--- src/rtl/vend_pkg.sv ---
// Shared types and constants for the vending transaction controller.
// Credit values are expressed in 5c units throughout.
package vend_pkg;

    typedef enum logic [1:0] {
        ST_IDLE,
        ST_CREDIT,
        ST_VEND,
        ST_CHANGE
    } state_t;

    typedef enum logic [1:0] {
        ACC_HOLD,
        ACC_ADD,
        ACC_VEND,
        ACC_DEC
    } acc_op_t;

    localparam logic [1:0] COIN5_U  = 2'd1;
    localparam logic [1:0] COIN10_U = 2'd2;

    localparam int DEF_CREDIT_W   = 6;
    localparam int DEF_MAX_CREDIT = 20;

    function automatic logic [1:0] coin_units(input logic c5, input logic c10);
        return (c5 ? COIN5_U : 2'd0) + (c10 ? COIN10_U : 2'd0);
    endfunction

endpackage

--- src/rtl/vend_txn_ctrl_if.sv ---
// Dispense and change-hopper handshakes between controller and actuators.
// Controller drives requests; actuators drive acknowledges.
interface vend_txn_ctrl_if #(
    parameter int ID_W = 2
);
    logic            vend_req;
    logic [ID_W-1:0] vend_id;
    logic            vend_ack;
    logic            chg_req;
    logic            chg_ack;

    modport master (
        output vend_req, vend_id, chg_req,
        input  vend_ack, chg_ack
    );

    modport slave (
        input  vend_req, vend_id, chg_req,
        output vend_ack, chg_ack
    );
endinterface

--- src/rtl/vend_credit_acc.sv ---
// Credit register with overflow-checked add, price subtract and decrement.
// The sum is one bit wider than credit so the overflow compare cannot wrap.
module vend_credit_acc
    import vend_pkg::*;
#(
    parameter int CREDIT_W   = DEF_CREDIT_W,
    parameter int MAX_CREDIT = DEF_MAX_CREDIT
) (
    input  logic                clk,
    input  logic                rst_n,
    input  acc_op_t             op,
    input  logic [1:0]          add,
    input  logic [CREDIT_W-1:0] price,
    output logic [CREDIT_W-1:0] credit,
    output logic                ovf
);

    logic [CREDIT_W:0] sum;

    assign sum = {1'b0, credit} + (CREDIT_W+1)'(add);
    assign ovf = sum > (CREDIT_W+1)'(MAX_CREDIT);

    // Credit register; an overflowing add is dropped whole
    always_ff @(posedge clk or negedge rst_n) begin
        if (!rst_n) begin
            credit <= '0;
        end else begin
            unique case (op)
                ACC_ADD:  if (!ovf) credit <= sum[CREDIT_W-1:0];
                ACC_VEND: credit <= credit - price + CREDIT_W'(add);
                ACC_DEC:  credit <= credit - CREDIT_W'(1);
                default:  credit <= credit;
            endcase
        end
    end

endmodule

--- src/rtl/vend_txn_ctrl.sv ---
// Vending transaction controller: credit, selection check, dispense
// handshake and one-coin-at-a-time change return.
module vend_txn_ctrl
    import vend_pkg::*;
#(
    parameter int CREDIT_W   = DEF_CREDIT_W,
    parameter int MAX_CREDIT = DEF_MAX_CREDIT,
    parameter int NUM_ITEMS  = 4,
    parameter int ID_W       = 2
) (
    input  logic                          clk,
    input  logic                          rst_n,
    input  logic                          coin_5,
    input  logic                          coin_10,
    input  logic                          sel_valid,
    input  logic [ID_W-1:0]               sel_id,
    input  logic                          cancel,
    input  logic [NUM_ITEMS*CREDIT_W-1:0] price_tbl,
    vend_txn_ctrl_if.master               bus,
    output logic [CREDIT_W-1:0]           credit,
    output logic                          busy,
    output logic                          coin_reject,
    output logic                          sel_nak
);

    if (MAX_CREDIT >= 2**CREDIT_W - 2) begin : g_bad_max
        $error("MAX_CREDIT too large for CREDIT_W");
    end
    if (2**ID_W < NUM_ITEMS) begin : g_bad_id
        $error("ID_W too narrow for NUM_ITEMS");
    end

    state_t              state, state_n;
    acc_op_t             op;
    logic [1:0]          add;
    logic                coin, ovf, id_ok, vid_ld;
    logic                rej_n, nak_n;
    logic [CREDIT_W-1:0] price;
    logic [CREDIT_W-1:0] prices [2**ID_W];
    logic [ID_W-1:0]     vid_q;

    for (genvar g = 0; g < 2**ID_W; g++) begin : g_price
        if (g < NUM_ITEMS) begin : g_used
            assign prices[g] = price_tbl[g*CREDIT_W +: CREDIT_W];
        end else begin : g_unused
            assign prices[g] = '0;
        end
    end

    assign add   = coin_units(coin_5, coin_10);
    assign coin  = add != 2'd0;
    assign price = prices[sel_id];
    assign id_ok = {1'b0, sel_id} < (ID_W+1)'(NUM_ITEMS);

    vend_credit_acc #(
        .CREDIT_W   (CREDIT_W),
        .MAX_CREDIT (MAX_CREDIT)
    ) u_acc (
        .clk    (clk),
        .rst_n  (rst_n),
        .op     (op),
        .add    (add),
        .price  (price),
        .credit (credit),
        .ovf    (ovf)
    );

    // State register
    always_ff @(posedge clk or negedge rst_n) begin
        if (!rst_n) state <= ST_IDLE;
        else        state <= state_n;
    end

    // Next state, credit operation and pulse requests
    always_comb begin
        state_n = state;
        op      = ACC_HOLD;
        rej_n   = 1'b0;
        nak_n   = 1'b0;
        vid_ld  = 1'b0;
        unique case (state)
            ST_IDLE: begin
                nak_n = sel_valid;
                if (coin) begin
                    op      = ACC_ADD;
                    state_n = ST_CREDIT;
                end
            end
            ST_CREDIT: begin
                if (cancel) begin
                    op      = ACC_ADD;
                    rej_n   = coin && ovf;
                    state_n = ST_CHANGE;
                end else if (sel_valid && id_ok && price <= credit) begin
                    op      = ACC_VEND;
                    vid_ld  = 1'b1;
                    state_n = ST_VEND;
                end else begin
                    nak_n = sel_valid;
                    op    = ACC_ADD;
                    rej_n = coin && ovf;
                end
            end
            ST_VEND: begin
                rej_n = coin;
                nak_n = sel_valid;
                if (bus.vend_ack) begin
                    state_n = (credit != '0) ? ST_CHANGE : ST_IDLE;
                end
            end
            ST_CHANGE: begin
                rej_n = coin;
                nak_n = sel_valid;
                if (bus.chg_ack) begin
                    op = ACC_DEC;
                    if (credit == CREDIT_W'(1)) state_n = ST_IDLE;
                end
            end
            default: state_n = ST_IDLE;
        endcase
    end

    // Registered one-cycle pulses and latched item index
    always_ff @(posedge clk or negedge rst_n) begin
        if (!rst_n) begin
            coin_reject <= 1'b0;
            sel_nak     <= 1'b0;
            vid_q       <= '0;
        end else begin
            coin_reject <= rej_n;
            sel_nak     <= nak_n;
            if (vid_ld) vid_q <= sel_id;
        end
    end

    // Handshake outputs decoded from the state register
    always_comb begin
        bus.vend_req = state == ST_VEND;
        bus.chg_req  = state == ST_CHANGE;
        bus.vend_id  = vid_q;
        busy         = (state == ST_VEND) || (state == ST_CHANGE);
    end

endmodule

--- src/flat_wrapper.sv ---
// flat-port wrapper written by rule: the top's interface ports become plain ports
module vend_txn_ctrl_flat import vend_pkg::*;
#(
    parameter int CREDIT_W   = DEF_CREDIT_W,
    parameter int MAX_CREDIT = DEF_MAX_CREDIT,
    parameter int NUM_ITEMS  = 4,
    parameter int ID_W       = 2
)
  (clk, rst_n, coin_5, coin_10, sel_valid, sel_id, cancel, price_tbl, credit, busy, coin_reject, sel_nak, bus_vend_req, bus_vend_id, bus_chg_req, bus_vend_ack, bus_chg_ack);
  vend_txn_ctrl_if #(.ID_W(ID_W)) bus_i ();
  input  logic clk;
  input  logic rst_n;
  input  logic coin_5;
  input  logic coin_10;
  input  logic sel_valid;
  input  logic [ID_W-1:0] sel_id;
  input  logic cancel;
  input  logic [NUM_ITEMS*CREDIT_W-1:0] price_tbl;
  output logic [CREDIT_W-1:0] credit;
  output logic busy;
  output logic coin_reject;
  output logic sel_nak;
  output wire logic [$bits(bus_i.vend_req)-1:0] bus_vend_req;
  output wire logic [$bits(bus_i.vend_id)-1:0] bus_vend_id;
  output wire logic [$bits(bus_i.chg_req)-1:0] bus_chg_req;
  input wire logic [$bits(bus_i.vend_ack)-1:0] bus_vend_ack;
  input wire logic [$bits(bus_i.chg_ack)-1:0] bus_chg_ack;
  assign bus_vend_req = bus_i.vend_req;
  assign bus_vend_id = bus_i.vend_id;
  assign bus_chg_req = bus_i.chg_req;
  assign bus_i.vend_ack = bus_vend_ack;
  assign bus_i.chg_ack = bus_chg_ack;
  vend_txn_ctrl #(.CREDIT_W(CREDIT_W), .MAX_CREDIT(MAX_CREDIT), .NUM_ITEMS(NUM_ITEMS), .ID_W(ID_W)) u_core (.clk(clk), .rst_n(rst_n), .coin_5(coin_5), .coin_10(coin_10), .sel_valid(sel_valid), .sel_id(sel_id), .cancel(cancel), .price_tbl(price_tbl), .bus(bus_i), .credit(credit), .busy(busy), .coin_reject(coin_reject), .sel_nak(sel_nak));
endmodule
--- config.mk ---
export PLATFORM = asap7
export DESIGN_NAME = vend_txn_ctrl_flat
export DESIGN_NICKNAME = d
export VERILOG_FILES = /design/src/rtl/vend_pkg.sv /design/src/rtl/vend_txn_ctrl_if.sv /design/src/rtl/vend_credit_acc.sv /design/src/rtl/vend_txn_ctrl.sv /design/src/flat_wrapper.sv
export SDC_FILE = /design/constraint.sdc
export NUM_CORES = 1
export LEC_CHECK = 0
export BUFFER_PORTS_ARGS = -buffer_cell BUFx2_ASAP7_75t_R
export CAP_MARGIN = 0
export CORE_ASPECT_RATIO = 0.9
export CORE_MARGIN = 2
export CORE_UTILIZATION = 60
export CORNER = BC
export DETAILED_ROUTE_END_ITERATION = 10
export PLACE_DENSITY = 0.88
export SKIP_LAST_GASP = 1
export SLEW_MARGIN = 20
export SYNTH_ARGS = -nofsm -noshare
export SYNTH_HDL_FRONTEND = slang
export SYNTH_HIERARCHICAL = 1
export SYNTH_MINIMUM_KEEP_SIZE = 0
export SYNTH_SLANG_ARGS = --single-unit
--- constraint.sdc ---
# times in ps, capacitances in fF
create_clock -name clk -period 513 [get_ports clk]
set_clock_uncertainty 5 [all_clocks]
set_input_delay 51.3 -clock clk [delete_from_list [all_inputs] [get_ports clk]]
set_output_delay 51.3 -clock clk [all_outputs]
set_load 1 [all_outputs]
==> out/qor.csv, run 1 <==
stage,metric,value,unit
drt,Post-DRT Antenna Nets,0,
placement,dpl cell area,31.16,um^2
clock_tree,"Reg clk slew, reported paths",18,ps
clock_tree,clock sink count,12,
clock_tree,Clock Latency Late Sink,31,ps
synth,register area share after synthesis,16.61,%
clock_tree,# Post-CTS Setup Buffers,0,
global_routing,largest net degree at the start of global routing,26,
floorplan,Initial Utilization,62.81,%
synth,largest family of logic cells by synthesized area,simple AND/OR/NAND/NOR gates,
setup_path,"Arr. time, crit path",394,ps
placement,Final Wtd Congestion,0.5789,
drt,drc violations,0,
synth,Compound-Gate Fraction of Synth Area,29.50,%
timing,Final Hold Viols,0,
synth,post-synth top area share,16.61,%
synth,Adder-Cell Fraction of Synth Area,4.420,%
synth,register bit total from synthesis,12,
clock_tree,TritonCTS buffer count,3,
timing,Relative slew margins,73.80,%
power,Psw,0.0002238,W
synth,most frequent cells after synthesis,"INVx1, NAND2x1, AO21x1, OA21x2, OA211x2",
drt,via count,2297,
floorplan,Die Width,11.12,um
floorplan,row count,23,
drt,DR WL M4,82,um
min_path,Min-Delay Path Class,in2async,
floorplan,core area,43.59,um^2
final_layout,layout overhead on the synthesized area,15.23,%
power,combinational power share,74.8,%
clock_tree,H-Tree Level Count,1,
final_layout,area taken by flip-flops and latches,4.549,um^2
power,P per Cell Area,15500,nW/um^2
synth,Post-Synthesis Cells,241,
drt,drt wl/cell,1.741,um
timing,unrepaired setup endpoints after global routing,no,
final_layout,Multi-input gate area,19.44,um^2
global_routing,vias in the first global route,2053,
timing,Slew Limit Fails,0,
floorplan,Die H,10.41,um
setup_path,CP Class,reg2reg,
placement,number of port buffers,46,
clock_tree,post-cts sizing count,0,
power,Net Sw Frac,45.78,%
global_routing,first-pass GRT wire length,945,um
power,Static Leak,18.48,nW
drt,Vias/cell,6.836,
synth,xor/xnor share of the synthesized area,6.496,%
synth,Syn Std Cell Area,27.38,um^2
timing,Setup TNS Final,0,ps
power,Cell Int Power,0.0002651,W
final_layout,fillers,237,
final_layout,Layout Nets,329,
clock_tree,CTS tree,built,
global_routing,Total GRT Usage,6.084,%
synth,YS warnings,34,
final_layout,fraction of layout cells with a size suffix above 1,40.69,%
setup_path,CP required,527,ps
drt,drt total wl,585,um
drt,DR iter-0 viols,83,
synth,Synth cell types,40,
synth,area share of and/or/nand/nor cells after synthesis,30.56,%
setup_path,crit path launch type,register,
power,peak supply drop,0.004383,V
synth,"count leader, synth",INVx1,
timing,fin crit period,379.5,ps
synth,Area contributors post-synth,"DFFASRHQNx1, NAND2x1, INVx1",
synth,Avg Synthesized Cell Area,0.1136,um^2
clock_tree,CTS Root Cell,BUFx2,
synth,asr flop ratio synth,100.0,%
synth,top cell type by total area after synthesis,DFFASRHQNx1,
power,Clock Power Share,6.0,%
setup_path,Max Fanout on Critical Path,12,
floorplan,Die ar.,115.7,um^2
floorplan,boundary pin count,47,
placement,DP HPWL,490.5,um
clock_tree,Max Root-Sink Buffers,2,
power,Sequential Power Share,19.2,%
timing,Max Freq,2635,MHz
timing,worst-margin pin slew,83.85,ps
flow_run,max_cap viols,0,
final_layout,diode count,0,
drt,TritonRoute pass-1 iters,3,
clock_tree,# hold bufs at CTS,0,
final_layout,design area,31.55,um^2
drt,wire length on M3,260,um
timing,Setup-failing EPs final,0,
drt,wire length on M2,215,um
synth,Synth Flop Type,DFFASRHQNx1,
timing,period utilization,73.98,%
setup_path,CP endpoint kind,register,
outcome,status,"complete, no violations",
global_routing,Overflow after GRT,0,
==> kinds of logic (layout without fill, tap and decap cells) <==
| kind of cell | count (synthesis) | count (layout) |
|---|---|---|
| buffers and inverters | 52 | 91 |
| other | 2 | 12 |
| adder cells (fa/ha/maj) | 7 | 7 |
| AO/OA/AOI/OAI | 68 | 68 |
| XOR/XNOR | 11 | 11 |
| AND/OR/NAND/NOR | 89 | 89 |
| flip-flops | 12 | 12 |
==> layout by cell type, fill, tap and decap left out, types with 2 or more instances in the layout <==
cell         instances
OAI21x1              3
AO22x1               2
OR3x1                7
AO21x1              16
AND3x1              10
OR4x1                4
INVx1               39
XOR2x2               3
MAJx2                3
TIEHIx1             12
NOR2x1              11
NAND3x1              4
OR5x1                4
AO32x1               2
OA31x2               3
AND2x2              12
OA21x2              14
AO221x1              3
AND4x1               5
XNOR2x2              7
NAND2x1             27
DFFASRHQNx1         12
AOI21x1              5
AO221x2              2
AO31x2               2
OA211x2             13
OR2x2                4
BUFx2               49
FAx1                 4
==> final cells by class <==
class	count	share of cell area, %
Tap cell	46	4.251
Timing Repair Buffer	46	10.63
Sequential cell	12	14.42
Inverter	41	6.192
Clock buffer	4	1.248
Tie cell	12	1.664
Multi-Input combinational cell	175	61.60
==> worst max-delay path, cell delays in order, from the launching register on <==
cell and delay, ps:
DFFASRHQNx1 69, INVx1 37, AND2x2 24, AO22x2 19, OR5x1 34, AO31x2 25, AO21x1 41, INVx1 30
OA21x2 20, OA21x2 15, AO21x1 12, AO31x2 18, OA21x2 15
==> power by group through the flow <==
stage                     registers, W  logic (W)  clock network, W
after floorplan              0.0000733   0.000342                 0
after global placement       0.0000945   0.000361                 0
after detailed placement     0.0000950   0.000364                 0
after CTS                    0.0000939   0.000365         0.0000295
after global routing         0.0000959   0.000380         0.0000308
final                        0.0000940   0.000366         0.0000294
==> path summary, 6_finish.rpt <==
kind | end | slack (ps) | depth (start not counted) | start
max | u_core/u_acc/credit[3] | 133 | 12 | u_core/u_acc/credit[2]
min | u_core/state[0] | 15 | 1 | rst_n
max reg2reg | u_core/u_acc/credit[3] | 133 | 12 | u_core/u_acc/credit[2]
min reg2reg | u_core/bus.vend_id[0] | 43 | 2 | u_core/bus.vend_id[0]
max in group asynchronous | u_core/u_acc/credit[2] | 477 | 1 | rst_n
min in group clk | u_core/sel_nak | 25 | 3 | sel_valid
==> state kept, by name, summed over array words and instances (netlist names) <==
signal / flops
u_core/coin_reject: 1
u_core/bus.vend_id: 2
u_core/u_acc/credit: 6
u_core/state: 2
u_core/sel_nak: 1
==> routing by layer <==
layer / up-vias / part of all wire, % / track usage (%)
M6: 2 / 0 / 0
M5: 2 / 4.6 / 2.397
M1: 904 / - / -
M2: 1210 / 37 / 12.86
M7: - / 0 / 0
M3: 157 / 44 / 11.51
M4: 22 / 14 / 2.978
==> metrics by stage <==
step,hold WS (ps),util (%),instances,worst slack (ps),power (W)
floorplan,29.40,-,251,165.1,0.0004150
global placement,42.65,71.47,332,143.2,0.0004557
detailed placement,42.67,71.47,332,139.2,0.0004586
finish,15.34,72.37,336,133.5,0.0004890
CTS,15.00,72.37,336,137.6,0.0004881
global route,15.22,72.37,336,123.4,0.0005072
Power figures use the tool's default switching activity.
==> inputs of run 2 (changes only) <==
- CORE_UTILIZATION: 60 -> 51
- PLACE_DENSITY: 0.88 -> 0.79
- clock period: 513 -> 318 ps (I/O delays scaled with it)
==> out/qor.csv, run 2 (synthesized netlist as in run 1, its figures left out) <==
stage,metric,value,unit,change
placement,DP HPWL,552.8,um,+13%
floorplan,row count,25,,+8.7%
global_routing,Overflow after GRT,0,,unchanged
drt,Post-DRT Antenna Nets,0,,unchanged
timing,Relative slew margins,80.87,%,+7.1 points
timing,fin crit period,309.3,ps,-70.21 ps
final_layout,"commonest non-fill, non-tap cell in the layout",BUFx2,,
clock_tree,Clock Latency Late Sink,31,ps,about the same
power,P per Cell Area,25280,nW/um^2,+63%
setup_path,CP required,333,ps,-194 ps
clock_tree,# Post-CTS Setup Buffers,0,,unchanged
drt,DR WL M4,85,um,+3.7%
timing,Setup-failing EPs final,0,,unchanged
placement,Final Wtd Congestion,0.6324,,+9.2%
drt,Vias/cell,6.330,,-7.4%
setup_path,crit path launch type,register,,
final_layout,"commonest non-fill, non-tap cells in the layout","BUFx2, INVx1, BUFx3, NAND2x1, AO21x1",,
clock_tree,clock sink count,12,,unchanged
drt,drt wl/cell,1.673,um,-3.9%
global_routing,largest net degree at the start of global routing,16,,-38%
floorplan,core area,51.76,um^2,+19%
final_layout,Post-Route Utilization,67.72,%,-4.7 points
floorplan,Die Width,11.72,um,+5.4%
drt,wire length on M3,281,um,+8.1%
drt,TritonRoute pass-1 iters,4,,+1
floorplan,Die H,10.95,um,+5.2%
global_routing,Total GRT Usage,6.080,%,about the same
timing,Final Hold Viols,0,,unchanged
setup_path,Max Fanout on Critical Path,6,,-6
final_layout,max reg flops,6,,unchanged
timing,Max Freq,3233,MHz,+23%
timing,worst setup margin,8.705,ps,-124.8 ps
placement,Placed Cells,371,,+12%
floorplan,Initial Utilization,52.90,%,-9.9 points
setup_path,R2R Path Start,u_core/u_acc/credit[2],,
floorplan,Die ar.,128.4,um^2,+11%
final_layout,largest reg by FF count,u_core/u_acc/credit,,
flow_run,max_cap viols,0,,unchanged
outcome,status,"complete, no violations",,
clock_tree,CTS Root Cell,BUFx2,,
placement,number of port buffers,46,,unchanged
timing,worst-margin pin slew,61.20,ps,-22.65 ps
final_layout,Layout Nets,365,,+11%
min_path,Min-Delay Path Class,in2reg,,
clock_tree,post-cts sizing count,0,,unchanged
min_path,hold path startpoint,sel_valid,,
drt,wire length on M2,236,um,+9.8%
clock_tree,CTS tree,built,,
timing,period utilization,97.26,%,+23 points
final_layout,diode count,0,,unchanged
setup_path,"Arr. time, crit path",325,ps,-69 ps
power,peak supply drop,0.004652,V,+6.2%
setup_path,CP endpoint kind,register,,
drt,DR iter-0 viols,61,,-27%
power,Tot Pwr,0.0008859,W,+81%
setup_path,worst setup path startpoint,u_core/u_acc/credit[2],,
global_routing,vias in the first global route,2307,,+12%
floorplan,boundary pin count,47,,unchanged
setup_path,CP Class,reg2reg,,
clock_tree,TritonCTS buffer count,3,,unchanged
global_routing,first-pass GRT wire length,1043,um,+10%
drt,drt total wl,629,um,+7.5%
drt,via count,2380,,+3.6%
final_layout,fraction of layout cells with a size suffix above 1,47.55,%,+6.9 points
timing,Worst Hold Slack,4.871,ps,-10.47 ps
final_layout,Final Non-Filler Cells,376,,+12%
final_layout,layout overhead on the synthesized area,28.01,%,
timing,unrepaired setup endpoints after global routing,no,,
power,Static Leak,21.43,nW,+16%
clock_tree,H-Tree Level Count,1,,unchanged
clock_tree,"Reg clk slew, reported paths",19,ps,about the same
timing,Slew Limit Fails,0,,unchanged
drt,drc violations,0,,unchanged
placement,Place WS,-13.84,ps,-153.0 ps
clock_tree,Max Root-Sink Buffers,2,,unchanged
-- run 2: changes by cell type in the layout (fill, tap and decap cells not counted) --
cell,delta
BUFx2,+1
INVx1,-1
BUFx6f,+4
INVx2,+1
BUFx3,+31
-- run 2: path summary, 6_finish.rpt --
path / endpoint / slack (ps) / cells after the start
max in group asynchronous: u_core/u_acc/credit[5] / 291 / 2
max: u_core/u_acc/credit[5] / 9 / 12
max reg2reg: u_core/u_acc/credit[5] / 9 / 12
min reg2reg: u_core/bus.vend_id[0] / 44 / 2
min in group asynchronous: u_core/state[1] / 7 / 2
min: u_core/sel_nak / 5 / 3
-- run 2: repair_timing --
action,CTS,global route
hold buffers,1,0
setup endpoints to repair,0,0
endpoints found under the hold margin,12,0
-- run 2: worst max-delay path, cell delays in order, from the launching register on --
cell and delay (ps):
DFFASRHQNx1 45, INVx1 17, AND2x2 19, AO22x2 19
OR5x1 34, AO31x2 20, NAND3x1 14, AO221x2 33
NAND2x1 11, OR5x1 33, AND3x1 15, OAI21x1 10
OA31x2 19
-- run 2: metrics by stage --
stage	area, um^2	TNS, ps
2_1_floorplan	28.07	-1.975
3_3_place_gp	34.58	-13.04
3_5_place_dp	34.58	-30.17
4_1_cts	35.05	0
5_1_grt	35.05	0
6_report	35.05	0
-- run 2: final cells by class --
cell class                 instances  area [um^2]
multi-input combinational        175        19.44
fill                             324        16.71
timing repair buffer              82        6.721
sequential                        12        4.549
inverter                          41        1.968
tap                               50        1.458
tie                               12       0.5249
clock buffer                       4       0.3937
-- run 2: power by group --
part | leakage, nW | total [W] | internal (W) | switching (W)
logic | 19.7 | 0.000721 | 0.000378 | 0.000343
registers | 1.45 | 0.000116 | 0.0000974 | 0.0000184
clock network | 0.283 | 0.0000489 | 0.0000268 | 0.0000221
total | 21.4 | 0.000886 | 0.000502 | 0.000384
-- run 2: per-layer routing --
metal,global-route usage (%),share of wire (%)
M7,0,0
M5,2.087,4.1
M6,0,0
M4,2.875,14
M3,11.71,45
M2,12.95,38
